This run uses the ASAP7 PDK with modified .lib files. The gates' delay, capacitance and power values were changed, so the results differ from those of the original ASAP7. The other PDK files (.lef, .gds, wire RC) are unchanged.

### src/rtl/doraemon_tx.sv
// doraemon_tx: transmitter feeding candidate records into the clk1 side of
// the doraemon selection block. Upstream records are staged in a small
// circular buffer. Each session sends a fixed burst of initial beats
// regardless of the receiver, then streams only while the receiver is
// ready, and stops after TOTAL beats.
module doraemon_tx #(
  parameter int ID_W  = 5,
  parameter int D_W   = 8,
  parameter int W_W   = 3,
  parameter int DEPTH = 4,
  parameter int TOTAL = 6000
) (
  input  logic              clk1,
  input  logic              rst_n,
  input  logic              start,
  input  logic              src_valid,
  output logic              src_ready,
  input  logic [ID_W-1:0]   src_id,
  input  logic [D_W-1:0]    src_size,
  input  logic [D_W-1:0]    src_iq,
  input  logic [D_W-1:0]    src_eq,
  input  logic [W_W-1:0]    src_size_w,
  input  logic [W_W-1:0]    src_iq_w,
  input  logic [W_W-1:0]    src_eq_w,
  input  logic              ready,
  output logic              in_valid,
  output logic [ID_W-1:0]   doraemon_id,
  output logic [D_W-1:0]    size,
  output logic [D_W-1:0]    iq_score,
  output logic [D_W-1:0]    eq_score,
  output logic [W_W-1:0]    size_weight,
  output logic [W_W-1:0]    iq_weight,
  output logic [W_W-1:0]    eq_weight,
  output logic [12:0]       sent_cnt,
  output logic              done
);

  localparam int REC_W = ID_W + 3 * D_W + 3 * W_W;
  localparam int PTR_W = (DEPTH > 1) ? $clog2(DEPTH) : 1;
  localparam int CNT_W = $clog2(DEPTH + 1);
  localparam logic [12:0] TOTAL_C = 13'(TOTAL);
  localparam logic [12:0] INIT_C  = 13'd5;

  typedef enum logic [1:0] {
    IDLE,
    INIT,
    STREAM,
    DONE
  } state_t;

  state_t           state_q;
  logic [REC_W-1:0] mem_q [DEPTH];
  logic [PTR_W-1:0] wrPtr_q, wrPtr_d;
  logic [PTR_W-1:0] rdPtr_q, rdPtr_d;
  logic [CNT_W-1:0] count_q, count_d;
  logic [REC_W-1:0] outRec_q;
  logic             inValid_q;
  logic [12:0]      sentCnt_q, sentCnt_d;
  logic             done_q;

  logic             push;
  logic             pop;
  logic             empty;
  logic [REC_W-1:0] srcRec;
  logic [REC_W-1:0] headRec;

  assign srcRec    = {src_id, src_size, src_iq, src_eq, src_size_w, src_iq_w, src_eq_w};
  assign headRec   = mem_q[rdPtr_q];
  assign empty     = (count_q == '0);
  assign src_ready = (count_q < CNT_W'(DEPTH));
  assign push      = src_valid && src_ready;

  // Decide whether a beat leaves the buffer on this edge: the initial burst
  // ignores the receiver, streaming waits for its ready.
  always_comb begin
    pop = 1'b0;
    case (state_q)
      INIT:    pop = !empty;
      STREAM:  pop = ready && !empty;
      default: pop = 1'b0;
    endcase
  end

  // Next pointer, occupancy and saturating beat count values.
  always_comb begin
    wrPtr_d   = push ? wrPtr_q + PTR_W'(1) : wrPtr_q;
    rdPtr_d   = pop  ? rdPtr_q + PTR_W'(1) : rdPtr_q;
    count_d   = count_q;
    if (push && !pop) begin
      count_d = count_q + CNT_W'(1);
    end else if (pop && !push) begin
      count_d = count_q - CNT_W'(1);
    end
    sentCnt_d = (sentCnt_q >= TOTAL_C) ? sentCnt_q : sentCnt_q + 13'd1;
  end

  // Record storage; contents need no reset because the pointers define validity.
  always_ff @(posedge clk1) begin
    if (push) begin
      mem_q[wrPtr_q] <= srcRec;
    end
  end

  // Buffer pointers and occupancy.
  always_ff @(posedge clk1 or negedge rst_n) begin
    if (!rst_n) begin
      wrPtr_q <= '0;
      rdPtr_q <= '0;
      count_q <= '0;
    end else begin
      wrPtr_q <= wrPtr_d;
      rdPtr_q <= rdPtr_d;
      count_q <= count_d;
    end
  end

  // Session FSM with registered beat outputs, beat counter and done flag.
  always_ff @(posedge clk1 or negedge rst_n) begin
    if (!rst_n) begin
      state_q   <= IDLE;
      inValid_q <= 1'b0;
      outRec_q  <= '0;
      sentCnt_q <= '0;
      done_q    <= 1'b0;
    end else begin
      inValid_q <= pop;
      outRec_q  <= pop ? headRec : '0;
      case (state_q)
        IDLE: begin
          if (start) begin
            state_q   <= INIT;
            sentCnt_q <= '0;
          end
        end
        INIT: begin
          if (pop) begin
            sentCnt_q <= sentCnt_d;
            if (sentCnt_d >= TOTAL_C) begin
              state_q <= DONE;
              done_q  <= 1'b1;
            end else if (sentCnt_d == INIT_C) begin
              state_q <= STREAM;
            end
          end
        end
        STREAM: begin
          if (pop) begin
            sentCnt_q <= sentCnt_d;
            if (sentCnt_d >= TOTAL_C) begin
              state_q <= DONE;
              done_q  <= 1'b1;
            end
          end
        end
        DONE: begin
          if (start) begin
            state_q   <= INIT;
            sentCnt_q <= '0;
            done_q    <= 1'b0;
          end
        end
        default: state_q <= IDLE;
      endcase
    end
  end

  assign in_valid    = inValid_q;
  assign doraemon_id = outRec_q[REC_W-1 -: ID_W];
  assign size        = outRec_q[3*W_W+3*D_W-1 -: D_W];
  assign iq_score    = outRec_q[3*W_W+2*D_W-1 -: D_W];
  assign eq_score    = outRec_q[3*W_W+D_W-1 -: D_W];
  assign size_weight = outRec_q[3*W_W-1 -: W_W];
  assign iq_weight   = outRec_q[2*W_W-1 -: W_W];
  assign eq_weight   = outRec_q[W_W-1:0];
  assign sent_cnt    = sentCnt_q;
  assign done        = done_q;

endmodule
### config.mk
export PLATFORM = asap7
export DESIGN_NAME = doraemon_tx
export DESIGN_NICKNAME = d
export VERILOG_FILES = /design/src/rtl/doraemon_tx.sv
export SDC_FILE = /design/constraint.sdc
export NUM_CORES = 1
export LEC_CHECK = 0
export BUFFER_PORTS_ARGS = -buffer_cell BUFx4_ASAP7_75t_R
export CAP_MARGIN = 15
export CORE_UTILIZATION = 45
export CORNER = WC
export CTS_CLUSTER_DIAMETER = 8
export DETAILED_ROUTE_END_ITERATION = 12
export PLACE_DENSITY = 0.65
export SETUP_SLACK_MARGIN = 30.0
export SLEW_MARGIN = 20
export SYNTH_ARGS = -nofsm -noshare
export SYNTH_HDL_FRONTEND = slang
export SYNTH_SLANG_ARGS = --single-unit
export WC_NLDM_LIB_FILES = /design/modified/asap7sc7p5t_AO_RVT_SS_nldm_211120.lib /design/modified/asap7sc7p5t_INVBUF_RVT_SS_nldm_220122.lib /design/modified/asap7sc7p5t_OA_RVT_SS_nldm_211120.lib /design/modified/asap7sc7p5t_SIMPLE_RVT_SS_nldm_211120.lib /design/modified/asap7sc7p5t_SEQ_RVT_SS_nldm_220123.lib
### constraint.sdc
# times in ps, capacitances in fF
create_clock -name clk1 -period 1035 [get_ports clk1]
set_clock_uncertainty 5 [all_clocks]
set_input_delay 207 -clock clk1 [delete_from_list [all_inputs] [get_ports clk1]]
set_output_delay 207 -clock clk1 [all_outputs]
set_load 2 [all_outputs]
### asap7_excerpts/config.mk
# Excerpt of asap7/config.mk
# A value set with ?= is a default, which the design's own settings replace.
export DONT_USE_CELLS          = *x1p*_ASAP7* *xp*_ASAP7*
export DONT_USE_CELLS          += SDF* ICG*
export IO_PLACER_H             ?= M4
export IO_PLACER_V             ?= M5
export MIN_ROUTING_LAYER       ?= M2
export MIN_CLK_ROUTING_LAYER   ?= M4
export MAX_ROUTING_LAYER       ?= M7
### asap7_excerpts/tech.lef
# Excerpt of asap7/lef/asap7_tech_1x_201209.lef
LAYER M1
  TYPE ROUTING ;
  DIRECTION VERTICAL ;
  PITCH 0.036 ;
  WIDTH 0.018 ;
END M1
LAYER M2
  TYPE ROUTING ;
  DIRECTION HORIZONTAL ;
  WIDTH 0.018 ;
  PITCH 0.045 0.036 ;
END M2
LAYER M3
  TYPE ROUTING ;
  DIRECTION VERTICAL ;
  PITCH 0.036 ;
  WIDTH 0.018 ;
END M3
LAYER M4
  TYPE ROUTING ;
  DIRECTION HORIZONTAL ;
  PITCH 0.048 ;
  WIDTH 0.024 ;
END M4
LAYER M5
  TYPE ROUTING ;
  DIRECTION VERTICAL ;
  PITCH 0.048 ;
  WIDTH 0.024 ;
END M5
LAYER M6
  TYPE ROUTING ;
  DIRECTION HORIZONTAL ;
  PITCH 0.064 ;
  WIDTH 0.032 ;
END M6
LAYER M7
  TYPE ROUTING ;
  DIRECTION VERTICAL ;
  PITCH 0.064 ;
  WIDTH 0.032 ;
  TYPE ROUTING ;
  DIRECTION VERTICAL ;
END M7
# Excerpt of asap7/lef/asap7sc7p5t_28_R_1x_220121a.lef
SITE asap7sc7p5t
  CLASS CORE ;
  SIZE 0.054 BY 0.270 ;
END asap7sc7p5t
### asap7_excerpts/setRC.tcl
# Excerpt of asap7/setRC.tcl
# Resistance in kohm and capacitance in fF, per um of wire. Final timing uses extracted values instead.
set_layer_rc -layer M2 -resistance 4.62311E-02 -capacitance 1.84542E-01
set_layer_rc -layer M3 -resistance 3.63251E-02 -capacitance 1.53955E-01
set_layer_rc -layer M4 -resistance 2.03083E-02 -capacitance 1.89434E-01
set_layer_rc -layer M5 -resistance 1.93005E-02 -capacitance 1.71593E-01
set_layer_rc -layer M6 -resistance 1.18619E-02 -capacitance 1.76146E-01
set_layer_rc -layer M7 -resistance 1.25311E-02 -capacitance 1.47030E-01
set_wire_rc -signal -resistance 3.23151E-02 -capacitance 1.73323E-01
set_wire_rc -clock -resistance 5.13971E-02 -capacitance 1.44549E-01
### asap7_excerpts/modified/cells.lib
/* modified .lib: these are not the original PDK's values */
/* An excerpt, not the whole library; the values are the modified ones that the flow read. It holds,
   for a selection of cell families, the type with the most total area after synthesis (run 1). Some
   cells of the worst setup path after layout (run 1) are included. Delay tables are given for some
   arcs of that path, cut to the rows and columns near its slews and loads. Where several tables fit
   an arc's edges, the slowest sets its delay; tables that set no delay on this path are left out.
   The other tables are samples, cut to their first index points. All files have the units and
   conditions of the first. Everything else is left out. */
/* /design/modified/asap7sc7p5t_AO_RVT_SS_nldm_211120.lib (modified) */
library (asap7sc7p5t_AO_RVT_SS_nldm_211120) {
  delay_model : table_lookup;
  capacitive_load_unit (1,ff);
  leakage_power_unit : "1pW";
  time_unit : "1ps";
  voltage_unit : "1V";
  nom_voltage : 0.63;
  lu_table_template (delay_template_7x7_x1) {
    variable_1 : input_net_transition;
    variable_2 : total_output_net_capacitance;
  }
  power_lut_template (power_template_7x7_x1) {
    variable_1 : input_transition_time;
    variable_2 : total_output_net_capacitance;
  }
  cell (AO21x1_ASAP7_75t_R) {
    area : 0.08748;
    leakage_power () {
      value : 2345.49;
    }
    pin (Y) {
      direction : output;
      function : "(A1 * A2) + (B)";
      max_capacitance : 46.08;
      internal_power () {
        related_pin : "B";
        when : "(!A1 * !A2)";
        rise_power (power_template_7x7_x1) {
          index_1 ("5, 10");
          index_2 ("0.72, 1.44, 2.88");
          values ( \
            "0.0677053, 0.0699263, 0.0716237", \
            "0.0657441, 0.0680511, 0.0699089" \
          );
        }
      }
    }
    pin (A1) {
      direction : input;
      capacitance : 0.529941;
    }
    pin (A2) {
      direction : input;
      capacitance : 0.5441;
    }
    pin (B) {
      direction : input;
      capacitance : 0.545015;
    }
  }
  cell (AO33x2_ASAP7_75t_R) {
    area : 0.1458;
    pin (Y) {
      direction : output;
      function : "(A1 * A2 * A3) + (B1 * B2 * B3)";
      max_capacitance : 92.16;
      timing () {
        related_pin : "B3";
        timing_sense : positive_unate;
        timing_type : combinational;
        when : "(A1 * A2 * !A3 * B1 * B2)";
        cell_fall (delay_template_7x7_x1) {
          index_1 ("20, 40");
          index_2 ("1.44, 2.88, 5.76");
          values ( \
            "96.624, 106.381, 121.548", \
            "105.215, 114.951, 130.105" \
          );
        }
      }
    }
    pin (A1) {
      direction : input;
      capacitance : 0.470873;
    }
    pin (A2) {
      direction : input;
      capacitance : 0.406926;
    }
    pin (A3) {
      direction : input;
      capacitance : 0.441638;
    }
    pin (B1) {
      direction : input;
      capacitance : 0.504854;
    }
    pin (B2) {
      direction : input;
      capacitance : 0.445366;
    }
    pin (B3) {
      direction : input;
      capacitance : 0.466727;
    }
  }
  cell (AOI21x1_ASAP7_75t_R) {
    area : 0.11664;
    pin (Y) {
      direction : output;
      function : "(!A1 * !B) + (!A2 * !B)";
      max_capacitance : 23.04;
      timing () {
        related_pin : "B";
        timing_sense : negative_unate;
        timing_type : combinational;
        when : "(A1 * !A2)";
        cell_rise (delay_template_7x7_x1) {
          index_1 ("20, 40");
          index_2 ("0.36, 0.72");
          values ( \
            "25.0876, 28.6344", \
            "31.4733, 36.1545" \
          );
        }
      }
    }
    pin (A1) {
      direction : input;
      capacitance : 1.06033;
    }
    pin (A2) {
      direction : input;
      capacitance : 0.911913;
    }
    pin (B) {
      direction : input;
      capacitance : 1.09834;
    }
  }
}
/* /design/modified/asap7sc7p5t_INVBUF_RVT_SS_nldm_220122.lib (modified) */
library (asap7sc7p5t_INVBUF_RVT_SS_nldm_211120) {
  lu_table_template (delay_template_7x7_x1) {
    variable_1 : input_net_transition;
    variable_2 : total_output_net_capacitance;
  }
  cell (BUFx2_ASAP7_75t_R) {
    area : 0.0729;
    leakage_power () {
      value : 1320.13;
    }
    pin (Y) {
      direction : output;
      function : "A";
      max_capacitance : 92.16;
      timing () {
        related_pin : "A";
        timing_sense : positive_unate;
        timing_type : combinational;
        cell_rise (delay_template_7x7_x1) {
          index_1 ("80, 160");
          index_2 ("2.88, 5.76");
          values ( \
            "85.3085, 101.291", \
            "108.732, 124.836" \
          );
        }
      }
    }
    pin (A) {
      direction : input;
      capacitance : 0.51663;
    }
  }
  cell (INVx1_ASAP7_75t_R) {
    area : 0.04374;
    leakage_power () {
      value : 594.013;
    }
    pin (Y) {
      direction : output;
      function : "!A";
      max_capacitance : 46.08;
      timing () {
        related_pin : "A";
        timing_sense : negative_unate;
        timing_type : combinational;
        cell_rise (delay_template_7x7_x1) {
          index_1 ("5, 10");
          index_2 ("0.72, 1.44");
          values ( \
            "12.3207, 18.1329", \
            "14.5148, 20.3671" \
          );
        }
      }
    }
    pin (A) {
      direction : input;
      capacitance : 0.578766;
    }
  }
}
/* /design/modified/asap7sc7p5t_OA_RVT_SS_nldm_211120.lib (modified) */
library (asap7sc7p5t_OA_RVT_SS_nldm_211120) {
  lu_table_template (delay_template_7x7_x1) {
    variable_1 : input_net_transition;
    variable_2 : total_output_net_capacitance;
  }
  cell (OA211x2_ASAP7_75t_R) {
    area : 0.11664;
    leakage_power () {
      value : 2671.22;
    }
    pin (Y) {
      direction : output;
      function : "(A1 * B * C) + (A2 * B * C)";
      max_capacitance : 92.16;
      timing () {
        related_pin : "A1";
        timing_sense : positive_unate;
        timing_type : combinational;
        cell_rise (delay_template_7x7_x1) {
          index_1 ("5, 10, 20");
          index_2 ("1.44, 2.88, 5.76");
          values ( \
            "52.9675, 62.1018, 77.3919", \
            "54.91, 64.0219, 79.3304", \
            "59.0558, 68.1943, 83.4761" \
          );
        }
      }
    }
    pin (A1) {
      direction : input;
      capacitance : 0.588273;
    }
    pin (A2) {
      direction : input;
      capacitance : 0.625824;
    }
    pin (B) {
      direction : input;
      capacitance : 0.474425;
    }
    pin (C) {
      direction : input;
      capacitance : 0.487703;
    }
  }
}
/* /design/modified/asap7sc7p5t_SIMPLE_RVT_SS_nldm_211120.lib (modified) */
library (asap7sc7p5t_SIMPLE_RVT_SS_nldm_211120) {
  lu_table_template (delay_template_7x7_x1) {
    variable_1 : input_net_transition;
    variable_2 : total_output_net_capacitance;
  }
  power_lut_template (power_template_7x7_x1) {
    variable_1 : input_transition_time;
    variable_2 : total_output_net_capacitance;
  }
  cell (AND2x2_ASAP7_75t_R) {
    area : 0.08748;
    leakage_power () {
      value : 2348.8;
    }
    pin (Y) {
      direction : output;
      function : "(A * B)";
      max_capacitance : 92.16;
    }
    pin (A) {
      direction : input;
      capacitance : 0.402746;
    }
    pin (B) {
      direction : input;
      capacitance : 0.441349;
    }
  }
  cell (AND5x1_ASAP7_75t_R) {
    area : 0.11664;
    pin (Y) {
      direction : output;
      function : "(A * B * C * D * E)";
      max_capacitance : 368.64;
      timing () {
        related_pin : "C";
        timing_sense : positive_unate;
        timing_type : combinational;
        cell_fall (delay_template_7x7_x1) {
          index_1 ("20, 40, 80");
          index_2 ("5.76, 11.52, 23.04");
          values ( \
            "102.945, 150.135, 243.939", \
            "115.175, 162.372, 256.326", \
            "135.796, 183.066, 276.876" \
          );
        }
      }
    }
    pin (A) {
      direction : input;
      capacitance : 0.432922;
    }
    pin (B) {
      direction : input;
      capacitance : 0.389777;
    }
    pin (C) {
      direction : input;
      capacitance : 0.388586;
    }
    pin (D) {
      direction : input;
      capacitance : 0.388327;
    }
    pin (E) {
      direction : input;
      capacitance : 0.422545;
    }
  }
  cell (FAx1_ASAP7_75t_R) {
    area : 0.20412;
    leakage_power () {
      value : 2644.14;
    }
    pin (CON) {
      direction : output;
      function : "(!A * !B) + (!A * !CI) + (!B * !CI)";
      max_capacitance : 46.08;
      timing () {
        related_pin : "A";
        timing_sense : negative_unate;
        timing_type : combinational;
        cell_rise (delay_template_7x7_x1) {
          index_1 ("5, 10");
          index_2 ("0.72, 1.44, 2.88");
          values ( \
            "34.5387, 45.5879, 67.5008", \
            "36.5562, 47.6393, 69.6046" \
          );
        }
      }
    }
    pin (SN) {
      direction : output;
      function : "(A * B * !CI) + (A * !B * CI) + (!A * B * CI) + (!A * !B * !CI)";
      max_capacitance : 46.08;
    }
    pin (A) {
      direction : input;
      capacitance : 1.61416;
    }
    pin (B) {
      direction : input;
      capacitance : 1.76618;
    }
    pin (CI) {
      direction : input;
      capacitance : 1.34026;
    }
  }
  cell (NAND2x1_ASAP7_75t_R) {
    area : 0.08748;
    leakage_power () {
      value : 1172.88;
    }
    pin (Y) {
      direction : output;
      function : "(!A) + (!B)";
      max_capacitance : 46.08;
      timing () {
        related_pin : "A";
        timing_sense : negative_unate;
        timing_type : combinational;
        cell_rise (delay_template_7x7_x1) {
          index_1 ("5, 10");
          index_2 ("0.72, 1.44, 2.88");
          values ( \
            "18.4174, 24.2573, 35.691", \
            "20.4404, 26.3304, 37.8116" \
          );
        }
      }
    }
    pin (A) {
      direction : input;
      capacitance : 1.22087;
    }
    pin (B) {
      direction : input;
      capacitance : 1.22027;
    }
  }
  cell (NOR2x1_ASAP7_75t_R) {
    area : 0.08748;
    leakage_power () {
      value : 1325.48;
    }
    pin (Y) {
      direction : output;
      function : "(!A * !B)";
      max_capacitance : 46.08;
      timing () {
        related_pin : "A";
        timing_sense : negative_unate;
        timing_type : combinational;
        cell_rise (delay_template_7x7_x1) {
          index_1 ("5, 10");
          index_2 ("0.72, 1.44, 2.88");
          values ( \
            "24.5427, 32.7268, 48.9166", \
            "27.4152, 35.6601, 51.9163" \
          );
        }
      }
      internal_power () {
        related_pin : "B";
        rise_power (power_template_7x7_x1) {
          index_1 ("5, 10, 20");
          index_2 ("0.72, 1.44, 2.88");
          values ( \
            "0.1719, 0.174402, 0.175776", \
            "0.167292, 0.170292, 0.172803", \
            "0.163573, 0.166015, 0.169763" \
          );
        }
      }
    }
    pin (A) {
      direction : input;
      capacitance : 1.23167;
    }
    pin (B) {
      direction : input;
      capacitance : 1.25191;
    }
  }
  cell (OR4x1_ASAP7_75t_R) {
    area : 0.10206;
    leakage_power () {
      value : 774.713;
    }
    pin (Y) {
      direction : output;
      function : "(A) + (B) + (C) + (D)";
      max_capacitance : 46.08;
      timing () {
        related_pin : "B";
        timing_sense : positive_unate;
        timing_type : combinational;
        cell_fall (delay_template_7x7_x1) {
          index_1 ("80, 160");
          index_2 ("0.72, 1.44, 2.88");
          values ( \
            "87.1105, 95.3809, 108.462", \
            "101.801, 110.269, 123.906" \
          );
        }
      }
    }
    pin (A) {
      direction : input;
      capacitance : 0.509669;
    }
    pin (B) {
      direction : input;
      capacitance : 0.46909;
    }
    pin (C) {
      direction : input;
      capacitance : 0.465385;
    }
    pin (D) {
      direction : input;
      capacitance : 0.48295;
    }
  }
  cell (TIEHIx1_ASAP7_75t_R) {
    area : 0.04374;
    leakage_power () {
      value : 1.26394;
    }
    pin (H) {
      direction : output;
      function : "1";
    }
  }
  cell (XNOR2x2_ASAP7_75t_R) {
    area : 0.16038;
    leakage_power () {
      value : 4723.14;
    }
    pin (Y) {
      direction : output;
      function : "(A * B) + (!A * !B)";
      max_capacitance : 92.16;
      timing () {
        related_pin : "B";
        timing_sense : negative_unate;
        timing_type : combinational;
        when : "!A";
        cell_fall (delay_template_7x7_x1) {
          index_1 ("40, 80");
          index_2 ("1.44, 2.88");
          values ( \
            "93.2754, 101.798", \
            "105.021, 113.495" \
          );
        }
      }
    }
    pin (A) {
      direction : input;
      capacitance : 0.793928;
    }
    pin (B) {
      direction : input;
      capacitance : 0.755736;
    }
  }
}
/* /design/modified/asap7sc7p5t_SEQ_RVT_SS_nldm_220123.lib (modified) */
library (asap7sc7p5t_SEQ_RVT_SS_nldm_220123) {
  lu_table_template (delay_template_7x7) {
    variable_1 : input_net_transition;
    variable_2 : total_output_net_capacitance;
  }
  power_lut_template (passive_power_template_7x1) {
    variable_1 : input_transition_time;
  }
  cell (DFFASRHQNx1_ASAP7_75t_R) {
    area : 0.37908;
    pin (QN) {
      direction : output;
      function : "IQN";
      max_capacitance : 46.08;
      timing () {
        related_pin : "CLK";
        timing_sense : non_unate;
        timing_type : rising_edge;
        cell_fall (delay_template_7x7) {
          index_1 ("40, 80");
          index_2 ("2.88, 5.76");
          values ( \
            "168.703, 198.473", \
            "184.73, 214.53" \
          );
        }
      }
    }
    pin (CLK) {
      direction : input;
      capacitance : 0.542477;
    }
    pin (D) {
      direction : input;
      capacitance : 0.659764;
    }
    pin (RESETN) {
      direction : input;
      capacitance : 0.880031;
    }
    pin (SETN) {
      direction : input;
      capacitance : 1.28301;
    }
    ff (IQN,IQNN) {
      clear : "!SETN";
      clocked_on : "CLK";
      next_state : "!D";
      preset : "!RESETN";
    }
  }
  cell (DFFHQNx1_ASAP7_75t_R) {
    area : 0.2916;
    leakage_power () {
      value : 3903.82;
    }
    pin (QN) {
      direction : output;
      function : "IQN";
      max_capacitance : 46.08;
    }
    pin (CLK) {
      direction : input;
      capacitance : 0.558298;
      internal_power () {
        when : "(!D * !QN)";
        fall_power (passive_power_template_7x1) {
          index_1 ("5, 10, 20");
          values ( \
            "0.410685, 0.408771, 0.405043" \
          );
        }
      }
    }
    pin (D) {
      direction : input;
      capacitance : 0.655908;
    }
    ff (IQN,IQNN) {
      clocked_on : "CLK";
      next_state : "!D";
    }
  }
}
The following results are with the modified .lib, not the original.
# [After elaboration in Yosys (flattened, before gate mapping)]
# Memories as Yosys holds them, arrays and structs flattened.
# Index checks and enable logic that the tools add are counted.
[totals] in_bits=43 wordCells=66 output_inout_bits=54 ramBits=152 register_bits=62 n_memories=1
[op_classes] n_lt_le_gt_ge=3 muxes=21 add_sub_neg=5 n_reduce_logical=16 eq_ne=12
[memory_table] name="mem_q" words=4 width=38 read_ports=1 rd_ports_with_merged_regs=0 wr=1 line="52" text="logic [REC_W-1:0] mem_q [DEPTH];"
[op_table] cell="2-to-1 mux 13 bit" n=3
[op_table] cell="2-to-1 mux 38 bit" n=1
[op_table] cell=">= comparator 13 bit (second input constant)" n=2
[op_table] cell="one-hot mux 13 bit (2 select lines)" n=1
[op_table] cell="adder 13 x 1 -> 13 bit (second input constant)" n=1
[op_table] cell="equality test 13 x 3 -> 1 bit (second input constant)" n=1
[op_table] cell="2-to-1 mux 2 bit" n=6
[op_table] cell="!= test 2 bit (second input constant)" n=4
[op_table] cell="2-to-1 mux 3 bit" n=2
[op_table] cell="!= test 2 x 1 -> 1 bit (second input constant)" n=3
[op_table] cell="one-hot mux 2 bit (3 select lines)" n=1
[op_table] cell="2-to-1 mux 1 bit" n=5
[op_table] cell="AND reduction 5 bit" n=1
[op_table] cell="adder 2 x 1 -> 2 bit (second input constant)" n=2
[op_table] cell="equality test 2 bit (second input constant)" n=2
[op_table] cell="logical AND 1 bit" n=4
[op_table] cell="one-hot mux 1 bit (2 select lines)" n=2
[op_table] cell="AND reduction 4 bit" n=1
[op_table] cell="nonzero test 2 bit" n=2
[op_table] cell="OR reduction 2 bit" n=2
[op_table] cell="adder 3 x 1 -> 3 bit (second input constant)" n=1
[op_table] cell="zero test 1 bit" n=3
[op_table] cell="zero test 3 bit" n=1
[op_table] cell="< comparator 3 bit (second input constant)" n=1
[op_table] cell="other kinds (5)" n=5

# [Depth between registers and ports, before layout]
# Gate-level depths: netlist (run 1).
[depth] depth_word=7 depth_mapped=12 ltp_nobuf=10

# [Least setup slack after synthesis (run 1)]
# Ideal clock, no wire load.
[synth_timing] path_kind="reg2reg" start="register state_q[0]" end="register count_q[1]" path_buffers=2 t_arrival_ps=807.4 synth_period_minus_slack_ps=865.1 t_required_ps=977.2 slack_ps=169.9 setup_time_ps=52.8 stages_incl_launch_ff=12 path_cell_list="DFFASRHQNx1 INVx1 AND2x2 AOI21x1 OR2x2 INVx1 BUFx2 BUFx2 OR2x2 FAx1 NAND2x1 OA21x2"
[synth_between] elab_chain_cells=5 elab_cells_between_ends=8 cone_classes="eq/ne: 2; mux: 2; reduce/logical: 4"
[synth_lines] item="start: declaration" line="51" text="state_t state_q;"
[synth_lines] item="start signal: assignment" line="120" text="state_q <= IDLE;"
[synth_lines] item="start signal: assignment" line="131" text="state_q <= INIT;"
[synth_lines] item="start signal: assignment" line="139" text="state_q <= DONE;"
[synth_lines] item="equality test 2 bit or equality test 2 x 1 -> 1 bit (tied branches)" line="77" text="case (state_q)"
[synth_lines] item="one-hot mux 1 bit (2 select lines) *" line="77"
[synth_lines] item="zero test 1 bit" line="89" text="if (push && !pop) begin"
[synth_lines] item="logical AND 1 bit" line="89"
[synth_lines] item="2-to-1 mux 3 bit or nonzero test 2 bit (tied branches)"
[synth_lines] item="end signal: assignment" line="113" text="count_q <= count_d;"
[synth_lines] item="end: declaration" line="55" text="logic [CNT_W-1:0] count_q, count_d;"
# Mark *: on every way between the ends. The rest lies on a longest branch, timed or not.
# A chain may end at the register's enable or synchronous reset.

# [Worst setup path in the final report (run 1)]
[layout_timing] start="register sentCnt_q[8] (netlist: sent_cnt[8])" end="register state_q[0]"
[layout_between] elab_chain_cells=6 elab_cells_between_ends=11 cone_classes="add/sub: 1; order compare: 2; eq/ne: 3; mux: 4; reduce/logical: 1"
[layout_lines] item="start: declaration" line="58" text="logic [12:0] sentCnt_q, sentCnt_d;"
[layout_lines] item="start signal: assignment" line="137" text="sentCnt_q <= sentCnt_d;"
[layout_lines] item="start signal: assignment" line="148" text="sentCnt_q <= sentCnt_d;"
[layout_lines] item="adder 13 x 1 -> 13 bit or >= comparator 13 bit (tied branches)" line="94" text="sentCnt_d = (sentCnt_q >= TOTAL_C) ? sentCnt_q : sentCnt_q + 13'd1;"
[layout_lines] item="2-to-1 mux 13 bit *" line="94"
[layout_lines] item=">= comparator 13 bit" line="138, 149"
[layout_lines] item="2-to-1 mux 2 bit" line="138" text="if (sentCnt_d >= TOTAL_C) begin"
[layout_lines] item="2-to-1 mux 2 bit" line="136" text="if (pop) begin"
[layout_lines] item="one-hot mux 2 bit (3 select lines)" line="128" text="case (state_q)"
[layout_lines] item="end signal: assignment" line="131"
[layout_lines] item="end signal: assignment" line="139"
[layout_lines] item="end signal: assignment" line="150" text="state_q <= DONE;"
# Mark *: on every way between the ends. The rest lies on a longest branch, timed or not. The select of a mux whose other input is x is not followed.

# [The excerpt's cells in the synthesized netlist (run 1)]
[synth_cell_usage] cell="DFFHQNx1" n=152 area_um2=44.323
[synth_cell_usage] cell="DFFASRHQNx1" n=62 area_um2=23.503
[synth_cell_usage] cell="AO21x1" n=159 area_um2=13.909
[synth_cell_usage] cell="NOR2x1" n=153 area_um2=13.384
[synth_cell_usage] cell="OA211x2" n=78 area_um2=9.098
[synth_cell_usage] cell="NAND2x1" n=84 area_um2=7.348
[synth_cell_usage] cell="INVx1" n=140 area_um2=6.124
[synth_cell_usage] cell="BUFx2" n=70 area_um2=5.103
[synth_cell_usage] cell="XNOR2x2" n=8 area_um2=1.283
[synth_cell_usage] cell="AND2x2" n=11 area_um2=0.962
[synth_cell_usage] cell="OR4x1" n=9 area_um2=0.919
[synth_cell_usage] cell="AND5x1" n=3 area_um2=0.350
[synth_cell_usage] cell="AOI21x1" n=3 area_um2=0.350
[synth_cell_usage] cell="FAx1" n=1 area_um2=0.204
[synth_cell_usage] cell="AO33x2" n=1 area_um2=0.146
[synth_cell_usage] cell="TIEHIx1" n=1 area_um2=0.044
[synth_cell_usage] cell="types not in the excerpt (19)" n=104 area_um2=10.964
[synth_cell_usage] cell="total" n=1039 area_um2=138.014

# [Worst setup path after layout (run 1), arc by arc]
# With extracted wires. A load is pins plus wire; the timer also models wire resistance, so a delay can differ from the table's value at that load.
[layout_launch] path_kind="reg2reg" launch_clock_arrival_ps=264.1
[layout_arcs] cell="DFFASRHQNx1" pins="CLK->QN" edges="rise->fall" input_wire_delay_ps=0.0 input_transition_ps=41.3 load_cap_fF=4.12 cell_delay_ps=181.9
[layout_arcs] cell="OR4x1" pins="B->Y" edges="fall->fall" input_wire_delay_ps=0.3 input_transition_ps=107.6 load_cap_fF=1.12 cell_delay_ps=96.7
[layout_arcs] cell="AOI22x1" pins="B1->Y" edges="fall->rise" input_wire_delay_ps=0.1 input_transition_ps=36.2 load_cap_fF=4.47 cell_delay_ps=73.7
[layout_arcs] cell="BUFx2" pins="A->Y" edges="rise->rise" input_wire_delay_ps=0.2 input_transition_ps=117.5 load_cap_fF=5.32 cell_delay_ps=109.7
[layout_arcs] cell="OR3x1" pins="C->Y" edges="rise->rise" input_wire_delay_ps=0.5 input_transition_ps=76.2 load_cap_fF=1.83 cell_delay_ps=60.4
[layout_arcs] cell="XNOR2x2" pins="B->Y" edges="rise->fall" input_wire_delay_ps=0.1 input_transition_ps=43.3 load_cap_fF=1.44 cell_delay_ps=94.2
[layout_arcs] cell="AND5x1" pins="C->Y" edges="fall->fall" input_wire_delay_ps=0.1 input_transition_ps=28.8 load_cap_fF=0.60 cell_delay_ps=66.0
[layout_arcs] cell="AO33x2" pins="B3->Y" edges="fall->fall" input_wire_delay_ps=0.1 input_transition_ps=21.5 load_cap_fF=1.15 cell_delay_ps=95.3
[layout_arcs] cell="AOI21x1" pins="B->Y" edges="fall->rise" input_wire_delay_ps=0.1 input_transition_ps=34.9 load_cap_fF=0.71 cell_delay_ps=34.2
[layout_capture] t_arrival_ps=1077.7 t_required_ps=1245.6 slack_ps=167.9

The following results are with the modified .lib, not the original.
==> metrics.log, run 1 <==
INFO  metric design.die.area = 380.7 um2
INFO  metric coreArea = 301.4 um2
INFO  metric detail_route.wirelength = 2.490 mm
INFO  metric period_needed = 867.1 ps
INFO  metric rr_startpoint = sent_cnt[8]
INFO  metric synth_async_sr_flop_share = 28.97%
INFO  metric ctsLongestPathBuffers = 3
INFO  metric synth-compound-area-share = 22.48%
INFO  metric postSynthAreaPerCell = 0.1328 um2
INFO  metric synthFlopType = DFFHQNx1_ASAP7_75t_R
INFO  metric synth-seq-area-share = 49.14%
INFO  metric worstHoldPathType = input pin to asynchronous set/reset pin
INFO  metric final_common_cell = AO21x1_ASAP7_75t_R
INFO  metric synth_fa_ha_area_share = 0.1479%
INFO  metric setup.worst_path.class = flop to flop
INFO  metric finalSetupViolations = 0
INFO  metric drt-wirelength-per-cell = 1.804 um
INFO  metric netlist_instances = 1039
INFO  metric wl_m2 = 1.034 mm
INFO  metric n_fill_cell = 1611
INFO  metric die-height = 19.51 um
INFO  metric most_frequent_cells_in_the_layout = 159 x AO21x1_ASAP7_75t_R, 153 x NOR2x1_ASAP7_75t_R, 152 x DFFHQNx1_ASAP7_75t_R
INFO  metric remaining_drc_errors = 0
INFO  metric total_power = 1.081 mW
INFO  metric synth_comb_area_leader = compound AO/OA/AOI/OAI gates
INFO  metric tritoncts.num_buffers = 30
INFO  metric global_route.usage.total = 7.868%
INFO  metric root_buffer_master = BUFx4_ASAP7_75t_R
INFO  metric worstSetupEndpointType = flop
INFO  metric start_util = 45.79%
INFO  metric yosysWarnings = 1
INFO  metric worst_slew_pin_slew = 241.7 ps
INFO  metric num_antenna_cells = 0
INFO  metric max_freq = 1153 MHz
INFO  metric grt_pass1_wl = 3.973 mm
INFO  metric clock_latency_on_the_worst_skew_pair = 266 ps
INFO  metric ys_seq_elements = 214
INFO  metric drt_pre_antenna_iters = 4
INFO  metric post-cts-setup-buffers = 0
INFO  metric path_clk_slew = 44 ps
INFO  metric ioPinCount = 97
INFO  metric drive_gt1_share = 30.35%
INFO  metric crit_start = sent_cnt[8]
INFO  metric m4_length = 178 um
INFO  metric worstPathArrival = 1078 ps
INFO  metric vias_in_the_first_global_route = 7960
INFO  metric wl_m3 = 1.178 mm
INFO  metric drt.antenna.violating_nets = 0
INFO  metric outcome = finished clean
INFO  metric yosysUniqueCellTypes = 35
INFO  metric timing.final.max_slew_violations = 0
INFO  metric grt_max_degree = 48
INFO  metric grt_overflow = 0
INFO  metric cts.htree.levels = 1
INFO  metric detailroute.via_count = 8960
INFO  metric drtIter0Drc = 230
INFO  metric post_synthesis_xor_xnor_area_fraction = 1.056%
INFO  metric gpl.final_weighted_congestion = 0.5404
INFO  metric port_buffers = 96
INFO  metric num_rows = 64
INFO  metric period_share = 83.78%
INFO  metric syn2layout_area_growth = 18.37%
INFO  metric synth_simple_gate_area_share = 18.58%
INFO  metric netlist_area = 138.0 um2
INFO  metric p_per_area = 6616 nW/um2
INFO  metric final_count_of_hold_timing_violations = 0
INFO  metric data_required_critical_path = 1246 ps
INFO  metric cts_sinks = 214
INFO  metric post_drt_via_cell_ratio = 6.493
INFO  metric relSlewSlack = 24.48%
INFO  metric post-dp-hpwl = 1.578 mm
INFO  metric layout.nets = 1272
INFO  metric setup-tns-final = 0 ps
INFO  metric vdd_ir_drop_max = 1827 uV
INFO  metric setup_repair_after_global_routing_missed_its_margin = no
INFO  metric tritoncts = built
INFO  metric startpoint_type = flop
INFO  metric floorplan.die.width = 19.51 um
INFO  metric max_cap_violations = 0
INFO  metric static-leakage-power = 1886 nW
INFO  metric critical_path_peak_fanout = 6
## logic make-up (layout without fill, tap and decap cells)
logic type | count (synthesis) | count (layout)
simple gates | 288 | 288
other cells | 1 | 62
buf+inv | 215 | 367
xor+xnor | 9 | 9
flops | 214 | 214
compound gates | 311 | 311
fa+ha+maj | 1 | 1
## synth_stat cells, drive strengths merged, types with 2 or more instances
cell	count	share of area (%)
XNOR2	9	1.1
AOI21	3	0.25
AND4	3	0.22
DFFASRHQN	62	17
OR2	7	0.44
OA211	78	6.6
OA21	51	3.8
OAI21	9	0.76
AND3	6	0.38
NAND2	84	5.3
AO32	4	0.34
OR4	9	0.67
AND2	11	0.70
NOR3	2	0.23
OR3	9	0.58
BUF	74	4.1
NOR2	153	9.7
AND5	3	0.25
AO21	160	10
DFFHQN	152	32
INV	141	4.5
AO22	2	0.19
## worst paths after layout
kind                           endpoint  slack, ps  cells past startpoint
hold / removal             outRec_q[19]         33                      3
hold reg to reg                    done        134                      1
max in group asynchronous   outRec_q[3]        897                      3
min in group clk1                  done         35                      3
setup reg to reg             state_q[0]        168                      8
setup / recovery             state_q[0]        168                      8
## repair_timing
action | 4_1_cts | 5_1_grt
hold buffers | 11 | 29
hold endpoints to repair | 64 | 114
setup endpoints to repair | 0 | 0
## state kept, by name, indices dropped and copies added, names as in the netlist
signal / count
done: 1
wrPtr_q: 2
rdPtr_q: 2
outRec_q: 38
count_q: 3
in_valid: 1
sent_cnt: 13
state_q: 2
mem_q: 152
## per-stage QoR
| step | utilization (%) | hold WS [ps] | worst slack, ps | area [um2] | instances |
|---|---|---|---|---|---|
| after floorplan | - | 122.0 | 169.9 | 140.7 | 1100 |
| after global placement | 50.16 | 137.7 | 176.3 | 151.2 | 1274 |
| after detailed placement | 50.43 | 134.1 | 168.4 | 152.0 | 1280 |
| after CTS | 53.28 | 0.04458 | 160.3 | 160.6 | 1347 |
| after global routing | 54.20 | 15.14 | 140.9 | 163.4 | 1380 |
| final | 54.20 | 33.05 | 167.9 | 163.4 | 1380 |
## final cells by class
class	instances	area (um2)	area share, %
clock buffers	45	6.867	4.203
clock inverters	11	0.8165	0.4998
inverters	141	6.240	3.820
multi-input cells	609	58.33	35.71
flip-flops and latches	214	67.83	41.52
well taps	128	3.732	2.285
tie cells	62	2.712	1.660
repair buffers	170	16.84	10.31
## power by group
group / total [mW] / leakage (nW) / internal [mW] / switching (mW)
clock: 0.160 / 94.7 / 0.0808 / 0.0790
combinational: 0.507 / 1040 / 0.264 / 0.243
sequential: 0.414 / 754 / 0.332 / 0.0809
## worst max-delay path, cell delays in order (launching register included)
cell and delay (ps):
DFFASRHQNx1_ASAP7_75t_R 182, OR4x1_ASAP7_75t_R 97, AOI22x1_ASAP7_75t_R 74, BUFx2_ASAP7_75t_R 110, OR3x1_ASAP7_75t_R 60, XNOR2x2_ASAP7_75t_R 94
AND5x1_ASAP7_75t_R 66, AO33x2_ASAP7_75t_R 95, AOI21x1_ASAP7_75t_R 34
## per-layer routing
metal	track usage, %	part of all wire (%)
M3	15.60	47
M2	18.68	42
M4	1.903	7.1
M5	2.295	4.0
M6	0	0
M7	0	0
Power figures use the tool's default switching activity.
==> run 2: changes to the inputs <==
- clock period: 1035 -> 812 ps (I/O delays scaled with it)
The following results are with the modified .lib, not the original.
==> metrics.log, run 2 (synthesized netlist as in run 1, its figures left out) <==
INFO  metric ioPinCount = 97
INFO  metric worst_slew_pin_slew = 239.6 ps
INFO  metric cts.htree.levels = 1
INFO  metric outcome = finished clean
INFO  metric share_comb_of_total_power = 48.1%
INFO  metric detail_route.wirelength = 2.556 mm
INFO  metric period_share = 98.25%
INFO  metric hold_depth = 3
INFO  metric start_util = 45.79%
INFO  metric m4_length = 194 um
INFO  metric design.die.area = 380.7 um2
INFO  metric global_route.usage.total = 8.028%
INFO  metric rrSetupSlack = 14 ps
INFO  metric grt_max_degree = 53
INFO  metric setup.worst_path.class = flop to flop
INFO  metric most_frequent_cells_in_the_layout = 159 x AO21x1_ASAP7_75t_R, 153 x NOR2x1_ASAP7_75t_R, 152 x DFFHQNx1_ASAP7_75t_R
INFO  metric layout.nets = 1309
INFO  metric static-leakage-power = 1950 nW
INFO  metric placed_cells = 1283
INFO  metric drt_pre_antenna_iters = 3
INFO  metric power_frac_seq = 37.8%
INFO  metric ctsLongestPathBuffers = 3
INFO  metric worst_r2r_endpoint = state_q[0]
INFO  metric worstHoldPathType = input pin to flop
INFO  metric vdd_ir_drop_max = 2357 uV
INFO  metric cellInternalPower = 0.8599 mW
INFO  metric setup-tns-final = 0 ps
INFO  metric setup_repair_after_global_routing_missed_its_margin = yes
INFO  metric cts_sinks = 214
INFO  metric rr_startpoint = sent_cnt[12]
INFO  metric registers.top_by_ff_count = mem_q
INFO  metric max_cap_violations = 0
INFO  metric syn2layout_area_growth = 20.66%
INFO  metric switching_share = 37.42%
INFO  metric worstPathArrival = 1006 ps
INFO  metric startpoint_type = flop
INFO  metric remaining_drc_errors = 0
INFO  metric max_freq = 1253 MHz
INFO  metric final_count_of_hold_timing_violations = 0
INFO  metric tritoncts = built
INFO  metric hold_path_end = wrPtr_q[0]
INFO  metric total_switching_power = 0.5155 mW
INFO  metric period_needed = 797.8 ps
INFO  metric port_buffers = 96
INFO  metric worstSetupEndpointType = flop
INFO  metric drt.antenna.violating_nets = 0
INFO  metric min-delay-start = src_valid
INFO  metric share_clk_of_total_power = 14.2%
INFO  metric grt_pass1_wl = 4.052 mm
INFO  metric drt-wirelength-per-cell = 1.805 um
INFO  metric finalSetupViolations = 0
INFO  metric crit_start = sent_cnt[12]
INFO  metric relSlewSlack = 25.12%
INFO  metric num_antenna_cells = 0
INFO  metric num_rows = 64
INFO  metric post-dp-hpwl = 1.534 mm
INFO  metric p_per_area = 8271 nW/um2
INFO  metric critical_path_peak_fanout = 6
INFO  metric path_clk_slew = 42 ps
INFO  metric top_signal_layer_used = M5
INFO  metric drtIter0Drc = 213
INFO  metric r2r.worst_path.cells = 8
INFO  metric largest_register_ffs = 152
INFO  metric tritoncts.num_buffers = 29
INFO  metric wl_m3 = 1.205 mm
INFO  metric vias_in_the_first_global_route = 8324
INFO  metric grt_overflow = 0
INFO  metric final_common_cell = AO21x1_ASAP7_75t_R
INFO  metric gpl.final_weighted_congestion = 0.5195
INFO  metric wl_m2 = 1.068 mm
INFO  metric drive_gt1_share = 32.76%
INFO  metric coreArea = 301.4 um2
INFO  metric post_drt_via_cell_ratio = 6.482
INFO  metric layoutNonFillerInstCount = 1416
INFO  metric detailroute.via_count = 9179
INFO  metric data_required_critical_path = 1020 ps
INFO  metric timing.final.max_slew_violations = 0
INFO  metric root_buffer_master = BUFx4_ASAP7_75t_R
INFO  metric die-height = 19.51 um
INFO  metric clock_latency_on_the_worst_skew_pair = 262 ps
INFO  metric floorplan.die.width = 19.51 um
[run 2: cell types whose count changed in the layout (fill, tap and decap cells not counted), sizes merged]
cell | previous run | this run
BUF | 215 | 254
CKINVDC | 1 | 0
INV | 151 | 149
[run 2: layout make-up]
class,count,area [um2]
clock buffer,46,6.605
clock inverter,8,0.4082
fill,1587,134.9
inverter,141,6.313
multi-input combinational,609,58.64
sequential,214,67.83
tap,128,3.732
tie,62,2.712
timing repair buffer,208,20.30
[run 2: power groups by stage]
stage	sequential (mW)	combinational, mW	clock [mW]
4_1_cts	0.522	0.654	0.198
5_1_grt	0.529	0.699	0.207
3_3_place_gp	0.531	0.644	0
3_5_place_dp	0.531	0.647	0
2_1_floorplan	0.525	0.556	0
6_report	0.520	0.662	0.195
[run 2: routing by layer]
| layer | global-route usage [%] | vias up |
|---|---|---|
| M1 | - | 3767 |
| M2 | 19.25 | 4938 |
| M3 | 16.03 | 392 |
| M4 | 1.852 | 82 |
| M5 | 2.030 | 0 |
| M6 | 0 | 0 |
| M7 | 0 | - |
[run 2: worst max path at each step]
stage | to | cells after the start
finish | state_q[0] | 8
floorplan | state_q[1] | 8
global placement | state_q[0] | 8
detailed placement | state_q[0] | 8
global route | state_q[0] | 8
CTS | sent_cnt[7] | 3
[run 2: worst max-delay path, cell delays in order, from the launching register on]
cell and delay (ps):
DFFASRHQNx1_ASAP7_75t_R 165, OR4x1_ASAP7_75t_R 92, AOI22x1_ASAP7_75t_R 68, BUFx6f_ASAP7_75t_R 82
OR3x1_ASAP7_75t_R 45, XNOR2x2_ASAP7_75t_R 94, AND5x1_ASAP7_75t_R 68, AO33x2_ASAP7_75t_R 95
AOI21x1_ASAP7_75t_R 34
[run 2: repair_timing]
action,4_1_cts,5_1_grt
setup buffers,10,12
endpoints found under the hold margin,190,26
pin swaps,5,5
cloned,1,0
setup endpoints to repair,11,16
hold buffers,42,10
[run 2: metrics by stage]
stage	util [%]	total power [mW]	hold slack [ps]	setup WS (ps)	area [um2]
after detailed placement	50.45	1.178	130.4	11.93	152.1
after CTS	54.21	1.374	6.897	19.36	163.4
after global routing	55.25	1.435	0.03936	2.011	166.5
after floorplan	-	1.082	116.4	11.42	141.0
after global placement	50.45	1.175	128.1	17.63	152.1
final	55.25	1.377	15.75	14.19	166.5
==> run 3: changes to the inputs <==
==> constraint.sdc (replaced) <==
# times in ps, capacitances in fF
create_clock -name clk1 -period 812 [get_ports clk1]
set_clock_uncertainty 5 [all_clocks]
set_input_delay 40.6 -clock clk1 [delete_from_list [all_inputs] [get_ports clk1]]
set_output_delay 40.6 -clock clk1 [all_outputs]
set_load 2 [all_outputs]
The following results are with the modified .lib, not the original.
==> metrics.log, run 3 (synthesized netlist as in run 1, its figures left out) <==
INFO  metric p_per_area = 7952 nW/um2
INFO  metric setup-tns-final = 0 ps
INFO  metric port_buffers = 96
INFO  metric finalSetupViolations = 0
INFO  metric num_rows = 64
INFO  metric cts_sinks = 214
INFO  metric floorplan.die.width = 19.51 um
INFO  metric outcome = finished clean
INFO  metric drt.antenna.violating_nets = 0
INFO  metric post-dp-hpwl = 1.538 mm
INFO  metric min-delay-start = start
INFO  metric cts.htree.levels = 1
INFO  metric drive_gt1_share = 39.58%
INFO  metric tritoncts = built
INFO  metric detailroute.via_count = 9727
INFO  metric layout.nets = 1451
INFO  metric largest_register_ffs = 152
INFO  metric post_drt_via_cell_ratio = 6.243
INFO  metric startpoint_type = flop
INFO  metric path_clk_slew = 43 ps
INFO  metric detail_route.wirelength = 2.623 mm
INFO  metric static-leakage-power = 2030 nW
INFO  metric vias_in_the_first_global_route = 8966
INFO  metric num_antenna_cells = 0
INFO  metric start_util = 45.79%
INFO  metric drt-wirelength-per-cell = 1.684 um
INFO  metric max_cap_violations = 0
INFO  metric crit_start = sent_cnt[12]
INFO  metric ioPinCount = 97
INFO  metric drtIter0Drc = 227
INFO  metric setup_repair_after_global_routing_missed_its_margin = yes
INFO  metric m4_length = 176 um
INFO  metric final_common_cell = BUFx2_ASAP7_75t_R
INFO  metric data_required_critical_path = 1022 ps
INFO  metric die-height = 19.51 um
INFO  metric finished_core_util = 58.60%
INFO  metric ctsLongestPathBuffers = 3
INFO  metric clock_latency_on_the_worst_skew_pair = 267 ps
INFO  metric wl_m3 = 1.273 mm
INFO  metric final_count_of_hold_timing_violations = 0
INFO  metric gpl.final_weighted_congestion = 0.5284
INFO  metric worstSetupEndpointType = flop
INFO  metric registers.top_by_ff_count = mem_q
INFO  metric root_buffer_master = BUFx4_ASAP7_75t_R
INFO  metric period_needed = 796.0 ps
INFO  metric drt_pre_antenna_iters = 4
INFO  metric most_frequent_cells_in_the_layout = 238 x BUFx2_ASAP7_75t_R, 159 x AO21x1_ASAP7_75t_R, 153 x NOR2x1_ASAP7_75t_R
INFO  metric critical_path_peak_fanout = 7
INFO  metric design.die.area = 380.7 um2
INFO  metric n_fill_cell = 1576
INFO  metric setup.worst_path.class = flop to flop
INFO  metric coreArea = 301.4 um2
INFO  metric worst_slew_pin_slew = 242.8 ps
INFO  metric final.hold.worst_slack = 22.32 ps
INFO  metric worstPathArrival = 1006 ps
INFO  metric remaining_drc_errors = 0
INFO  metric timing.final.max_slew_violations = 0
INFO  metric grt_overflow = 0
INFO  metric grt_pass1_wl = 4.247 mm
INFO  metric worstHoldPathType = input pin to flop
INFO  metric wl_m2 = 1.091 mm
INFO  metric relSlewSlack = 24.12%
INFO  metric grt_max_degree = 54
INFO  metric tritoncts.num_buffers = 29
INFO  metric period_share = 98.03%
INFO  metric max_freq = 1256 MHz
INFO  metric syn2layout_area_growth = 27.97%
INFO  metric vdd_ir_drop_max = 2700 uV
INFO  metric global_route.usage.total = 8.274%
INFO  metric rr_startpoint = sent_cnt[12]
==> run 3: changes by cell type in the layout (fill, tap and decap cells not counted), moves of 2 or more <==
cell	delta
BUFx8_ASAP7_75t_R	+2
BUFx6f_ASAP7_75t_R	-7
BUFx3_ASAP7_75t_R	-13
BUFx5_ASAP7_75t_R	-3
INVx3_ASAP7_75t_R	-3
BUFx2_ASAP7_75t_R	+157
BUFx10_ASAP7_75t_R	+2
BUFx4_ASAP7_75t_R	+6
INVx4_ASAP7_75t_R	+2
==> run 3: metrics by stage <==
step / total power, mW / setup slack (ps) / std cells / area, um2
after global placement: 1.176 / 17.54 / 1284 / 152.1
final: 1.405 / 15.96 / 1558 / 176.6
after CTS: 1.403 / 20.06 / 1546 / 174.8
after global routing: 1.463 / 1.169 / 1558 / 176.6
after detailed placement: 1.180 / 10.42 / 1286 / 152.5
after floorplan: 1.082 / 11.42 / 1100 / 141.0
==> run 3: timing repair <==
action                     in CTS  in global routing
setup endpoints to repair       3                  8
gates cloned                    1                  0
hold endpoints to repair      228                  0
setup buffers                   5                 10
hold buffers                  200                  0
pin swaps                       3                  9
==> run 3: per-layer routing <==
metal / global-route usage [%] / part of all wire, % / up-vias
M2: 19.75 / 42 / 5224
M3: 16.85 / 49 / 360
M6: 0 / 0 / 0
M5: 1.892 / 3.1 / 0
M1: - / - / 4051
M7: 0 / 0 / -
M4: 1.771 / 6.7 / 92
==> run 3: power breakdown <==
group          switching, mW  total [mW]  internal [mW]
registers             0.0967       0.521          0.423
clock network          0.101       0.197         0.0961
logic                  0.329       0.687          0.357
total                  0.526        1.40          0.876
==> run 3: path summary, 6_finish.rpt <==
| path | slack [ps] | cells after the start | end |
|---|---|---|---|
| worst max-delay path | 16 | 8 | state_q[0] |
| worst min-delay path | 22 | 7 | state_q[1] |
| worst max register to register | 16 | 8 | state_q[0] |
| worst min register to register | 128 | 1 | done |
| max in group asynchronous | 671 | 7 | outRec_q[3] |
| min in group asynchronous | 35 | 7 | outRec_q[31] |
==> run 3: cell type report <==
cell class | count | area (um2) | area share, %
tie cells | 62 | 2.712 | 1.535
multi-input cells | 609 | 58.77 | 33.28
repair buffers | 350 | 30.21 | 17.10
flip-flops and latches | 214 | 67.83 | 38.40
clock buffers | 47 | 6.619 | 3.748
clock inverters | 7 | 0.4957 | 0.2807
inverters | 141 | 6.255 | 3.541
well taps | 128 | 3.732 | 2.113
==> run 3: critical path, stage by stage, from the launching register on <==
cell and delay (ps):
DFFASRHQNx1_ASAP7_75t_R 166, OR4x1_ASAP7_75t_R 90, AOI22x1_ASAP7_75t_R 60, BUFx6f_ASAP7_75t_R 78, OR3x1_ASAP7_75t_R 49, XNOR2x2_ASAP7_75t_R 96
AND5x1_ASAP7_75t_R 69, AO33x2_ASAP7_75t_R 97, AOI21x1_ASAP7_75t_R 35
